--- src/rtl/mem_rr_arbiter_pkg.sv ---
// Shared types and constants for the two-port round-robin memory arbiter.
package mem_arb_pkg;

    localparam int WIDTH_DEF      = 16;
    localparam int ADDR_WIDTH_DEF = 8;

    localparam int P0 = 0;
    localparam int P1 = 1;

    typedef enum logic {
        ST_IDLE = 1'b0,
        ST_BUSY = 1'b1
    } state_e;

    typedef struct packed {
        logic                      wr_rd;
        logic [ADDR_WIDTH_DEF-1:0] addr;
        logic [WIDTH_DEF-1:0]      wdata;
    } mem_req_t;

endpackage

--- src/rtl/mem_rr_arbiter_pick.sv ---
// Combinational two-way round-robin picker; last_grant_i is the index of the previous winner.
module mem_rr_pick (
    input  logic [1:0] req_i,
    input  logic       last_grant_i,
    output logic [1:0] gnt_o
);

    always_comb begin
        gnt_o = req_i;
        if (req_i == 2'b11) begin
            gnt_o = last_grant_i ? 2'b01 : 2'b10;
        end
    end

endmodule

--- src/rtl/mem_rr_arbiter.sv ---
// Two-requester round-robin arbiter in front of one single-port memory, with a ready watchdog.
module mem_rr_arbiter
    import mem_arb_pkg::*;
#(
    parameter int WIDTH      = WIDTH_DEF,
    parameter int ADDR_WIDTH = ADDR_WIDTH_DEF,
    parameter int TIMEOUT    = 64
) (
    input  logic                  clk_i,
    input  logic                  rst_i,

    input  logic                  p0_valid_i,
    input  logic                  p0_wr_rd_i,
    input  logic [ADDR_WIDTH-1:0] p0_addr_i,
    input  logic [WIDTH-1:0]      p0_wdata_i,
    output logic                  p0_ready_o,
    output logic [WIDTH-1:0]      p0_rdata_o,
    output logic                  p0_rsp_valid_o,
    output logic                  p0_rsp_err_o,

    input  logic                  p1_valid_i,
    input  logic                  p1_wr_rd_i,
    input  logic [ADDR_WIDTH-1:0] p1_addr_i,
    input  logic [WIDTH-1:0]      p1_wdata_i,
    output logic                  p1_ready_o,
    output logic [WIDTH-1:0]      p1_rdata_o,
    output logic                  p1_rsp_valid_o,
    output logic                  p1_rsp_err_o,

    output logic                  mem_valid_o,
    output logic                  mem_wr_rd_o,
    output logic [ADDR_WIDTH-1:0] mem_addr_o,
    output logic [WIDTH-1:0]      mem_wdata_o,
    input  logic [WIDTH-1:0]      mem_rdata_i,
    input  logic                  mem_ready_i,

    output logic                  busy_o,
    output logic [1:0]            grant_o
);

    localparam int WD_W    = (TIMEOUT > 1) ? $clog2(TIMEOUT) : 1;
    localparam int WD_LAST = (TIMEOUT > 0) ? TIMEOUT - 1 : 0;

    state_e                state_q;
    logic                  last_q;
    logic [1:0]            grant_q;
    logic                  mem_wr_rd_q;
    logic [ADDR_WIDTH-1:0] mem_addr_q;
    logic [WIDTH-1:0]      mem_wdata_q;
    logic [WD_W-1:0]       wd_q;
    logic [1:0]            rsp_valid_q;
    logic [1:0]            rsp_err_q;
    logic [WIDTH-1:0]      p0_rdata_q;
    logic [WIDTH-1:0]      p1_rdata_q;

    logic [1:0]            req;
    logic [1:0]            gnt;
    logic                  idle;
    logic                  wd_expire;
    logic                  xfer_ok;
    logic                  xfer_to;
    logic                  done;
    logic                  sel_wr_rd;
    logic [ADDR_WIDTH-1:0] sel_addr;
    logic [WIDTH-1:0]      sel_wdata;
    logic [WIDTH-1:0]      rsp_rdata_d;

    assign req = {p1_valid_i, p0_valid_i};

    mem_rr_pick u_pick (
        .req_i        (req),
        .last_grant_i (last_q),
        .gnt_o        (gnt)
    );

    assign idle       = (state_q == ST_IDLE);
    assign p0_ready_o = idle & gnt[P0];
    assign p1_ready_o = idle & gnt[P1];

    assign sel_wr_rd = gnt[P1] ? p1_wr_rd_i : p0_wr_rd_i;
    assign sel_addr  = gnt[P1] ? p1_addr_i  : p0_addr_i;
    assign sel_wdata = gnt[P1] ? p1_wdata_i : p0_wdata_i;

    // A ready on the expiry cycle wins over the watchdog.
    assign wd_expire   = (TIMEOUT > 0) && (wd_q == WD_LAST[WD_W-1:0]);
    assign xfer_ok     = !idle && mem_ready_i;
    assign xfer_to     = !idle && !mem_ready_i && wd_expire;
    assign done        = xfer_ok || xfer_to;
    assign rsp_rdata_d = (xfer_ok && !mem_wr_rd_q) ? mem_rdata_i : '0;

    always_ff @(posedge clk_i or negedge rst_i) begin
        if (!rst_i) begin
            state_q     <= ST_IDLE;
            last_q      <= 1'b1;
            grant_q     <= '0;
            mem_wr_rd_q <= 1'b0;
            mem_addr_q  <= '0;
            mem_wdata_q <= '0;
            wd_q        <= '0;
            rsp_valid_q <= '0;
            rsp_err_q   <= '0;
            p0_rdata_q  <= '0;
            p1_rdata_q  <= '0;
        end else begin
            rsp_valid_q <= 2'b00;
            if (state_q == ST_IDLE) begin
                if (|req) begin
                    state_q     <= ST_BUSY;
                    grant_q     <= gnt;
                    last_q      <= gnt[P1];
                    mem_wr_rd_q <= sel_wr_rd;
                    mem_addr_q  <= sel_addr;
                    mem_wdata_q <= sel_wdata;
                    wd_q        <= '0;
                end
            end else if (done) begin
                state_q     <= ST_IDLE;
                grant_q     <= '0;
                mem_wr_rd_q <= 1'b0;
                mem_addr_q  <= '0;
                mem_wdata_q <= '0;
                rsp_valid_q <= grant_q;
                if (grant_q[P0]) begin
                    p0_rdata_q    <= rsp_rdata_d;
                    rsp_err_q[P0] <= xfer_to;
                end
                if (grant_q[P1]) begin
                    p1_rdata_q    <= rsp_rdata_d;
                    rsp_err_q[P1] <= xfer_to;
                end
            end else begin
                wd_q <= wd_q + 1'b1;
            end
        end
    end

    assign busy_o         = (state_q == ST_BUSY);
    assign grant_o        = grant_q;
    assign mem_valid_o    = (state_q == ST_BUSY);
    assign mem_wr_rd_o    = mem_wr_rd_q;
    assign mem_addr_o     = mem_addr_q;
    assign mem_wdata_o    = mem_wdata_q;
    assign p0_rsp_valid_o = rsp_valid_q[P0];
    assign p1_rsp_valid_o = rsp_valid_q[P1];
    assign p0_rsp_err_o   = rsp_err_q[P0];
    assign p1_rsp_err_o   = rsp_err_q[P1];
    assign p0_rdata_o     = p0_rdata_q;
    assign p1_rdata_o     = p1_rdata_q;

endmodule

--- config.mk ---
export PLATFORM = asap7
export DESIGN_NAME = mem_rr_arbiter
export DESIGN_NICKNAME = d
export VERILOG_FILES = /design/src/rtl/mem_rr_arbiter_pkg.sv /design/src/rtl/mem_rr_arbiter_pick.sv /design/src/rtl/mem_rr_arbiter.sv
export SDC_FILE = /design/constraint.sdc
export NUM_CORES = 1
export LEC_CHECK = 0
export BUFFER_PORTS_ARGS = -buffer_cell BUFx2_ASAP7_75t_R
export CAP_MARGIN = 5
export CORE_ASPECT_RATIO = 2
export CORE_UTILIZATION = 30
export CORNER = TC
export DETAILED_ROUTE_END_ITERATION = 8
export PLACE_DENSITY = 0.58
export SYNTH_ARGS = -nofsm -noshare
export SYNTH_HDL_FRONTEND = slang
export SYNTH_SLANG_ARGS = --single-unit
--- constraint.sdc ---
# times in ps, capacitances in fF
create_clock -name clk_i -period 430 [get_ports clk_i]
set_clock_uncertainty 10 [all_clocks]
set_input_delay 0 -clock clk_i [delete_from_list [all_inputs] [get_ports clk_i]]
set_output_delay 0 -clock clk_i [all_outputs]
set_load 1 [all_outputs]
==> results.md, run 1 <==
- Cell taking the most area after synthesis: DFFASRHQNx1
- First-pass GRT wire length: 2350 um
- Max Freq: 2850 MHz
- CP cell instances: BUFx3 -> OAI21x1 -> NOR2x1 -> BUFx2
- Num CTS Buffers: 9
- Clock buffer depth: 2
- Ys Warns: 1
- CTS tree: built
- Initial drt markers: slightly above 50
- Pwr Density: between 9000 and 10000 mW/mm^2
- CTS root buf: BUFx4
- Delay-heaviest family, CP: compound AO/OA/AOI/OAI gates
- Chip width: around 12 um
- Starting Density: between 30% and 40%
- Setup Buffers After CTS: 0
- DR top layer: M5
- Worst-path fanout max: 28
- Hold Crit Endpoint: rsp_err_q[1]$_DFFE_PN0P_
- Main synth FF type: DFFASRHQNx1
- Share of cells above drive strength 1: between 50% and 60%
- Layout Nets: about 790
- Setup WS post-layout: 79.6 ps
- Hold Fails Final Rpt: 0
- Worst R2R Setup Slack: 102 ps
- Sequential fraction of the synthesis area: 48.5%
- Die H: 21.2 um
- Max VDD drop: 2.79 mV
- Slowest CP cell: OAI21x1
- Final ANT Viol Nets: 0
- DIE AREA: ~250 sq um
- Wl on M2: between 400 and 500 um
- Core area: around 180 sq um
- CTS sink cnt: approximately 70
- Hold Path Origin: mem_ready_i
- Worst slew margin: about 41%
- Multi-input logic area: roughly 23 sq um
- Yosys reg bits: 71
- Worst r2r src: wd_q[3]$_DFFE_PN0P_
- Worst Tran Pin Value: between 150 and 200 ps
- Worst Setup Start Kind: flop
- Overflow after GRT: 0
- I/O pin cnt: about 140
- Routed wl M3: approximately 810 um
- Worst Hold Path Cells: 5
- Most instantiated cells after synthesis: DFFASRHQNx1 (71), INVx1 (71), AO21x1 (31), OA211x2 (27), AOI21x1 (26)
- Post-DP HPWL: approximately 1100 um
- R2R cell count: 5
- Largest net degree at the start of global routing: 39
- Status: complete, no violations
- WL M4: 123 um
- Final setup violation count: 0
- # fillers: roughly 890
- Final Critical Period: roughly 350 ps
- Antenna Cells: 0
- Synth unique cells: 27
- Pre-CTS WS: around 110 ps
- WP data required: 420 ps
- CP bufs+invs: 2
- Slew Limit Fails: 0
- Max cap viols: 0
- Pleak: about 57 nW
- WL/cell: around 1.7 um
- Row Count: 70
- RSZ-0062 raised after global routing: false
- Post-Syn Area: 55.4 sq um
- Fin crit share: between 80% and 90%
- Worst R2R End: wd_q[0]$_DFFE_PN0P_
- DRC Markers: 0
- Top post-synthesis cells by area: DFFASRHQNx1 (49%), AO31x2 (11%), OA211x2 (5.7%), INVx1 (5.6%), AOI21x1 (5.5%)
- Area growth syn-to-layout: 53.7%
- Drt first pass iters: 4
- Cells after synthesis: 351
- Placer Congestion: 0.514
- Clock slew at reported path FFs: ~24 ps
- CP peak stage delay: 102 ps
- Vias per cell: ~5.6
- Post-synth top area share: just under 50%
- Worst min path class: in2reg
- Mean Syn Cell Area: between 0.15 and 0.2 sq um
- Synth async-reset ratio: between 90% and 100%
- Clock insertion delay at the later pin of the skew report: ~63 ps
- Vias in the first global route: ~4800
- DR vias: a little under 5000
- Crit path arrival time: between 300 and 400 ps
- CP Capture Type: output port
- Register area: ~27 sq um
- All-Layer GR Usage: 7.36%
- Setup TNS: 0 ps
- Start-to-end type of the worst setup path: reg2out
- Number of H-tree levels: 3
- PortBufs: between 100 and 150
- Total length of routed wires: ~1500 um
[worst max path at each step]
stage                     cells past startpoint                 endpoint  slack (ps)           startpoint
after floorplan                               5  mem_wr_rd_o$_DFFE_PN0P_         147  wd_q[3]$_DFFE_PN0P_
after global placement                        5      wd_q[3]$_DFFE_PN0P_         109  wd_q[3]$_DFFE_PN0P_
after detailed placement                      5      wd_q[3]$_DFFE_PN0P_         105  wd_q[3]$_DFFE_PN0P_
after CTS                                     4               p1_ready_o          83   last_q$_DFFE_PN1P_
after global routing                          4               p1_ready_o          65   last_q$_DFFE_PN1P_
final                                         4               p1_ready_o          80   last_q$_DFFE_PN1P_
[final cells by class]
cell class | instances | area share [%]
multi-input cells | 179 | 27.1
clock buffers | 14 | 1.98
repair buffers | 314 | 27.0
well taps | 140 | 4.79
flip-flops and latches | 71 | 31.6
inverters | 72 | 3.71
clock inverters | 2 | 0.171
tie cells | 71 | 3.64
[power by group]
part	total, mW	leakage, nW	switching, mW	internal [mW]
Clock	0.138	2.25	0.0657	0.0725
Combinational	0.390	42.9	0.184	0.206
Sequential	0.304	11.3	0.0383	0.265
Total	0.832	56.5	0.288	0.544
[repair_timing]
item / in CTS / in global routing
endpoints found under the hold margin: 138 / 13
hold buffers: 139 / 31
endpoints found under the setup margin: 0 / 0
gates resized for setup: 0 / 0
[sequential cells by signal, indices dropped and copies added (netlist names)]
signal / cells
rsp_err_q: 2
rsp_valid_q: 2
p0_rdata_o: 16
mem_addr_o: 8
mem_wdata_o: 16
mem_wr_rd_o: 1
busy_o: 1
last_q: 1
wd_q: 6
p1_rdata_o: 16
grant_o: 2
[per-stage QoR]
step                hold WS [ps]  instances  area (sq um)  power, mW  utilization (%)
global placement           -1.52        677          71.0      0.640             39.3
CTS                        -34.1        832          82.9      0.830             45.9
detailed placement        -0.338        677          71.0      0.643             39.3
finish                      4.72        863          85.2      0.832             47.2
floorplan                  -36.7        421          58.5      0.529                -
global route                2.38        863          85.2      0.868             47.2
[placed cells by master, fill, tap and decap left out, types with 3 or more instances in the layout]
cell         count
AND2x2           3
AO21x1          31
AO22x1          14
AO22x2          18
AO31x2          25
AOI21x1         26
BUFx2          308
BUFx3            7
BUFx4            9
BUFx8            4
DFFASRHQNx1     71
INVx1           71
NAND2x1          4
NOR2x1           4
OA211x2         27
OA21x2           4
OAI21x1          5
OR3x1            4
OR4x1            3
TIEHIx1         71
[metal layers]
metal	GRT usage (%)	vias to the layer above
M1	-	1881
M2	13.4	2675
M3	17.1	267
M4	2.68	48
M5	2.19	0
M6	0	0
M7	0	-
[cells by family (layout without fill, tap and decap cells)]
group	after synthesis	count (layout)	share of synthesized area [%]
simple gates	26	26	4.50
compound gates	153	153	37.2
other cells	1	71	0.0789
flops	71	71	48.5
buf+inv	100	402	9.70
[worst reg2reg max path, stage delays in order, from the launching register on]
cell and delay [ps]:
DFFASRHQNx1 79, OR5x1 70, OAI21x1 24, BUFx3 62
AND2x2 46, AO21x1 20
No activity file was read; power rests on OpenSTA's default activity.
==> run 2: changes to the inputs <==
--- a/config.mk
+++ b/config.mk
@@ -5,13 +5,14 @@
 export SDC_FILE = /design/constraint.sdc
 export NUM_CORES = 1
 export LEC_CHECK = 0
+export ABC_AREA = 1
 export BUFFER_PORTS_ARGS = -buffer_cell BUFx2_ASAP7_75t_R
 export CAP_MARGIN = 5
 export CORE_ASPECT_RATIO = 2
 export CORE_UTILIZATION = 30
 export CORNER = TC
 export DETAILED_ROUTE_END_ITERATION = 8
-export PLACE_DENSITY = 0.58
+export PLACE_DENSITY = 0.57
 export SYNTH_ARGS = -nofsm -noshare
 export SYNTH_HDL_FRONTEND = slang
 export SYNTH_SLANG_ARGS = --single-unit
==> constraint.sdc (replaced) <==
# times in ps, capacitances in fF
create_clock -name clk_i -period 337 [get_ports clk_i]
set_clock_uncertainty 10 [all_clocks]
set_input_delay 0 -clock clk_i [delete_from_list [all_inputs] [get_ports clk_i]]
set_output_delay 0 -clock clk_i [all_outputs]
set_load 1 [all_outputs]
==> results.md, run 2 <==
- Cells after synthesis: around 460
- Max cap viols: 0
- WP data required: between 300 and 400 ps
- Placer Congestion: approximately 0.5
- Crit path arrival time: 364 ps
- Starting Density: about 30%
- Worst Setup Start Kind: flop
- Main synth FF type: DFFASRHQNx1
- Clock share of power: around 17%
- Worst slew margin: between 60% and 70%
- Most instantiated cells after synthesis: INVx1 (90), OAI21x1 (75), DFFASRHQNx1 (71), NAND2x1 (71), NAND2x2 (38)
- Hold Fails Final Rpt: 0
- WL/cell: 1.53 um
- PortBufs: 137
- CP Capture Type: flop
- Hold Path Origin: p1_valid_i
- Worst min path class: in2reg
- Initial drt markers: 50
- DIE AREA: 279 sq um
- CTS sink cnt: approximately 70
- R2R cell count: 8
- Pwr Density: 9650 mW/mm^2
- Vias per cell: approximately 5.4
- DR vias: between 5000 and 6000
- Overflow after GRT: 0
- Setup TNS: 0 ps
- Final Critical Period: roughly 330 ps
- Clock slew at reported path FFs: approximately 25 ps
- First-pass GRT wire length: 2510 um
- Cell taking the most area after synthesis: DFFASRHQNx1
- Start-to-end type of the worst setup path: reg2reg
- Fin Hold WS: 2.82 ps
- Reg power frac: 39.6%
- Worst Hold Path Cells: 5
- Commonest non-fill, non-tap cell in the layout: BUFx2
- Mean Syn Cell Area: roughly 0.14 sq um
- Post-DP HPWL: 1070 um
- Slew Limit Fails: 0
- Largest net degree at the start of global routing: 54
- Clock buffer depth: 2
- Fin util: 45.7%
- RSZ-0062 raised after global routing: false
- Antenna Cells: 0
- # fillers: 1131
- Final Instance Area: 96.2 sq um
- All-Layer GR Usage: ~6.9%
- Fin crit share: around 97%
- Worst r2r src: wd_q[0]$_DFFE_PN0P_
- Pleak: between 70 and 80 nW
- Share of cells above drive strength 1: between 40% and 50%
- Setup WS post-layout: 9.43 ps
- I/O pin cnt: ~140
- Final ANT Viol Nets: 0
- Row Count: 76
- Area growth syn-to-layout: 50.3%
- Synth unique cells: 25
- Switching share of total power: roughly two fifths
- Sequential fraction of the synthesis area: a little over two fifths
- Worst Tran Pin Value: between 100 and 150 ps
- Int Pwr: approximately 570 uW
- Layout Nets: roughly 940
- Final setup violation count: 0
- Core area: 211 sq um
- Clock insertion delay at the later pin of the skew report: approximately 64 ps
- Post-synth top area share: a little over two fifths
- CTS root buf: BUFx4
- Num CTS Buffers: 9
- DP Area: 79.3 sq um
- Commonest cells after routing, fill and taps aside: BUFx2 (346), INVx1 (90), OAI21x1 (75)
- Worst-path fanout max: 19
- Total length of routed wires: roughly 1600 um
- CTS tree: built
- DRC Markers: 0
- Chip width: approximately 12 um
- Vias in the first global route: between 5000 and 6000
- Post-Syn Area: 64.0 sq um
- Hold Crit Endpoint: wd_q[4]$_DFFE_PN0P_
- Count leader, synth: INVx1
- Max VDD drop: approximately 3.6 mV
- Ys Warns: 1
- Top post-synthesis cells by area: DFFASRHQNx1 (42%), OAI21x1 (14%), NAND2x1 (9.7%), NAND2x2 (8.7%), INVx1 (6.2%)
- Drt first pass iters: 3
- Die H: around 23 um
- Comb pwr share: about 43%
- Yosys reg bits: between 70 and 80
- Setup Buffers After CTS: 0
- Psw: ~360 uW
- Worst R2R End: mem_wdata_o[0]$_DFFE_PN0P_
- Synth async-reset ratio: 100%
- Max Freq: ~3100 MHz
- Pre-CTS WS: ~30 ps
- Number of H-tree levels: 3
- Worst R2R Setup Slack: 9 ps
- Status: complete, no violations
## run 2: logic make-up (layout without fill, tap and decap cells)
| kind of cell | count (synthesis) | count (layout) | share of synthesized area, % |
|---|---|---|---|
| flops | 71 | 71 | 42.1 |
| other cells | 1 | 71 | 0.0684 |
| xor+xnor | 2 | 2 | 0.501 |
| buf+inv | 125 | 466 | 11.8 |
| compound gates | 110 | 110 | 19.8 |
| simple gates | 155 | 155 | 25.7 |
## run 2: timing repair
action | 4_1_cts | 5_1_grt
hold buffers | 164 | 45
endpoints found under the hold margin | 114 | 17
setup endpoints to repair | 0 | 9
gates resized for setup | 0 | 5
## run 2: metal layers
metal  global-route usage (%)  routed length [um]  share of wire [%]  up-vias
M7                          0                   0                  0        -
M5                       1.89                  45                2.9        0
M4                       2.61                 153                9.7       55
M1                          -                   -                  -     2189
M6                          0                   0                  0        0
M3                       13.8                 774                 49      267
M2                       15.5                 603                 38     3032
## run 2: through the flow
step                cells  total power, mW
floorplan             534            0.604
global placement      803            0.724
detailed placement    803            0.726
CTS                   982            0.925
global route         1027            0.971
finish               1027            0.928
## run 2: cell type report
type / instances / area [sq um] / share of cell area, %
tap: 152 / 4.43 / 4.61
timing repair buffer: 360 / 26.8 / 27.8
clock inverter: 5 / 0.408 / 0.424
tie: 71 / 3.11 / 3.23
inverter: 91 / 3.99 / 4.15
clock buffer: 10 / 1.09 / 1.14
sequential: 71 / 26.9 / 28.0
multi-input combinational: 267 / 29.5 / 30.6
## run 2: critical path: stages (launching register included)
cell and delay, ps:
DFFASRHQNx1 82, NOR2x2 28, NAND2x2 19, OAI21x1 44, BUFx4f 53, OAI21x1 15
BUFx2 24, NAND2x1 9, BUFx2 19
## run 2: worst max-delay path by stage
stage / start / endpoint / slack [ps] / cells past startpoint
floorplan: wd_q[0]$_DFFE_PN0P_ / mem_addr_o[7]$_DFFE_PN0P_ / 59 / 8
global placement: wd_q[0]$_DFFE_PN0P_ / mem_wdata_o[1]$_DFFE_PN0P_ / 35 / 7
detailed placement: wd_q[0]$_DFFE_PN0P_ / mem_addr_o[5]$_DFFE_PN0P_ / 30 / 7
finish: wd_q[0]$_DFFE_PN0P_ / mem_wdata_o[0]$_DFFE_PN0P_ / 9 / 8
CTS: wd_q[0]$_DFFE_PN0P_ / mem_wdata_o[1]$_DFFE_PN0P_ / 4 / 8
global route: wd_q[0]$_DFFE_PN0P_ / mem_wdata_o[0]$_DFFE_PN0P_ / 0.2 / 8
## run 2: power by group through the flow
stage / sequential, mW / combinational (mW) / clock (mW)
final: 0.368 / 0.402 / 0.158
after CTS: 0.368 / 0.394 / 0.164
after global routing: 0.373 / 0.427 / 0.171
after detailed placement: 0.375 / 0.352 / 0
after global placement: 0.374 / 0.350 / 0
after floorplan: 0.367 / 0.237 / 0
==> run 3: changes to the inputs <==
--- a/config.mk
+++ b/config.mk
@@ -15,4 +15,6 @@
 export PLACE_DENSITY = 0.57
 export SYNTH_ARGS = -nofsm -noshare
 export SYNTH_HDL_FRONTEND = slang
+export SYNTH_HIERARCHICAL = 1
+export SYNTH_MINIMUM_KEEP_SIZE = 0
 export SYNTH_SLANG_ARGS = --single-unit
==> results.md, run 3 <==
- Status: finished, violations left
- Violated checks: negative hold slack
- Starting Density: between 30% and 40%
- Share of cells above drive strength 1: a little under half
- Overflow after GRT: 0
- Ys Warns: 33
- Switching share of total power: 37.2%
- DP Area: 76.1 sq um
- First-pass GRT wire length: between 2000 and 2500 um
- Setup TNS: 0 ps
- Clock insertion delay at the later pin of the skew report: between 60 and 70 ps
- Worst r2r src: last_q$_DFFE_PN1P_
- Psw: approximately 340 uW
- DIE AREA: 266 sq um
- Total length of routed wires: between 1500 and 2000 um
- Worst R2R Setup Slack: around 24 ps
- Most instantiated cells after synthesis: INVx1 (112), OAI21x1 (102), DFFASRHQNx1 (71), OR4x1 (32), NOR2x1 (29)
- Fin Hold WS: -5.95 ps
- Vias per cell: between 5 and 6
- Clock slew at reported path FFs: between 20 and 25 ps
- Die H: between 20 and 25 um
- Placed Cells incl. Taps: around 770
- Adder-cell share of the synthesized area: 0%
- Layout Nets: approximately 900
- Yosys reg bits: around 70
- PortBufs: ~140
- WP data required: roughly 370 ps
- Top post-synthesis cells by area: DFFASRHQNx1 (45%), OAI21x1 (20%), INVx1 (8.1%), AOI211x1 (7.2%), OR4x1 (5.4%)
- Main synth FF type: DFFASRHQNx1
- Clock share of power: roughly 18%
- Reg power frac: a little over 40%
- Largest net degree at the start of global routing: 57
- CTS tree: built
- Final Critical Period: roughly 310 ps
- Clock buffer depth: 2
- Crit path arrival time: approximately 350 ps
- Hold Fails Final Rpt: 17
- Post-DP HPWL: about 980 um
- Critical Path Source: last_q$_DFFE_PN1P_
- Complex-gate fraction of the synthesized area: 28.1%
- Fin crit share: 92.8%
- Mean Syn Cell Area: around 0.14 sq um
- DR vias: about 5400
- Synth async-reset ratio: 100%
- Pleak: 65.2 nW
- Commonest cells after routing, fill and taps aside: BUFx2 (351), INVx1 (111), OAI21x1 (102), DFFASRHQNx1 (71), TIEHIx1 (71)
- Row Count: between 70 and 80
- Post-synth top area share: 44.5%
- Final setup violation count: 0
- WL/cell: about 1.5 um
- Int Pwr: approximately 580 uW
- Xor and xnor area share after synthesis: less than 1%
- Max Freq: about 3200 MHz
- Post-synthesis simple-gate area fraction: approximately an eighth
- Final Instance Count excl. Fillers: roughly 1000
- Max cap viols: 0
- CTS sink cnt: 71
- Worst Setup Start Kind: flop
- Sequential fraction of the synthesis area: between 40% and 50%
- Number of H-tree levels: 3
- Chip width: between 10 and 15 um
- Area growth syn-to-layout: 55.1%
- Initial drt markers: 88
- Worst min path class: in2async
- Slew Limit Fails: 0
- Worst Tran Pin Value: roughly 130 ps
- Num CTS Buffers: 9
- Commonest non-fill, non-tap cell in the layout: BUFx2
- RSZ-0062 raised after global routing: false
- Worst-path fanout max: 26
- Cells after synthesis: roughly 440
- Cell taking the most area after synthesis: DFFASRHQNx1
- Placer Congestion: between 0.5 and 0.6
- All-Layer GR Usage: 6.98%
- Main combinational cell family by area after synthesis: compound AO/OA/AOI/OAI gates
- DRC Markers: 0
- Final ANT Viol Nets: 0
- Drt first pass iters: 2
- Worst slew margin: roughly 61%
- Antenna Cells: 0
- I/O pin cnt: 138
- CTS root buf: BUFx4
- Final Instance Area: 93.7 sq um
- Pwr Density: about 9800 mW/mm^2
- Core area: between 150 and 200 sq um
- Comb pwr share: 41.0%
- Count leader, synth: INVx1
- Vias in the first global route: between 5000 and 6000
- CP Capture Type: flop
- Post-Syn Area: between 60 and 70 sq um
- Synth unique cells: 21
- Start-to-end type of the worst setup path: reg2reg
- Max VDD drop: between 4 and 5 mV
run 3: cell types whose count changed after synthesis, sizes merged, moves of 2 or more:
cell,delta
NOR2,+23
AO21,-3
NAND2,-98
OAI21,+27
AOI211,+25
AOI21,-24
AND2,+2
INV,+25
run 3: stage by stage:
stage               hold WS [ps]  utilization, %  power (mW)  setup slack (ps)
floorplan                  -36.7               -       0.580              60.8
global placement            2.57            38.1       0.702              42.4
detailed placement          2.60            38.1       0.704              36.7
CTS                        -39.4            44.9       0.913              2.72
global route                1.07            47.0       0.964              10.8
finish                     -5.95            47.0       0.920              24.3
run 3: worst max-delay path, cell delays in order, from the launching register on:
cell,delay (ps)
DFFASRHQNx1,65
INVx2,14
AOI21x1,17
BUFx12,32
NOR2x2,19
BUFx2,22
AOI211x1,13
BUFx2,25
OAI21x1,10
BUFx2,25
OAI21x1,8
BUFx2,20
run 3: cell type report:
type / instances / area (sq um)
Fill cell: 1120 / 106
Timing Repair Buffer: 362 / 27.0
Sequential cell: 71 / 26.9
Multi-Input combinational cell: 219 / 25.6
Inverter: 116 / 5.15
Tap cell: 148 / 4.32
Tie cell: 71 / 3.11
Clock buffer: 14 / 1.49
Clock inverter: 2 / 0.175
run 3: kinds of logic (layout without fill, tap and decap cells):
logic type             Yosys count  count (layout)
AO/OA/AOI/OAI                  134             134
flip-flops                      71              71
other                            1              71
XOR/XNOR                         2               2
AND/OR/NAND/NOR                 83              83
buffers and inverters          150             494
run 3: path summary, 6_finish.rpt:
path                                         endpoint  cells past startpoint
max in group asynchronous          last_q$_DFFE_PN1P_                      6
max                         mem_addr_o[7]$_DFFE_PN0P_                     11
min                                  busy_o$_DFF_PN0_                      5
min in group clk_i             grant_o[1]$_DFFE_PN0P_                      6
min reg2reg                p0_rdata_o[10]$_DFFE_PN0P_                      1
max reg2reg                 mem_addr_o[7]$_DFFE_PN0P_                     11
run 3: per-layer routing:
metal  global-route usage, %  vias to the layer above  routed length [um]
M7                         0                        -                   0
M6                         0                        0                   0
M5                      2.54                        0                  62
M4                      2.76                       70                 113
M3                      14.4                      261                 762
M2                      14.5                     2931                 586
M1                         -                     2148                   -
run 3: power by group through the flow:
stage / combinational (mW) / clock [mW] / sequential (mW)
2_1_floorplan: 0.205 / 0 / 0.375
3_3_place_gp: 0.320 / 0 / 0.382
3_5_place_dp: 0.321 / 0 / 0.384
4_1_cts: 0.364 / 0.171 / 0.377
5_1_grt: 0.404 / 0.178 / 0.383
6_report: 0.377 / 0.167 / 0.376
run 3: timing repair:
action	CTS	global route
resized for setup	0	8
hold buffers	162	49
endpoints found under the setup margin	0	18
endpoints found under the hold margin	139	27
setup buffers	0	2
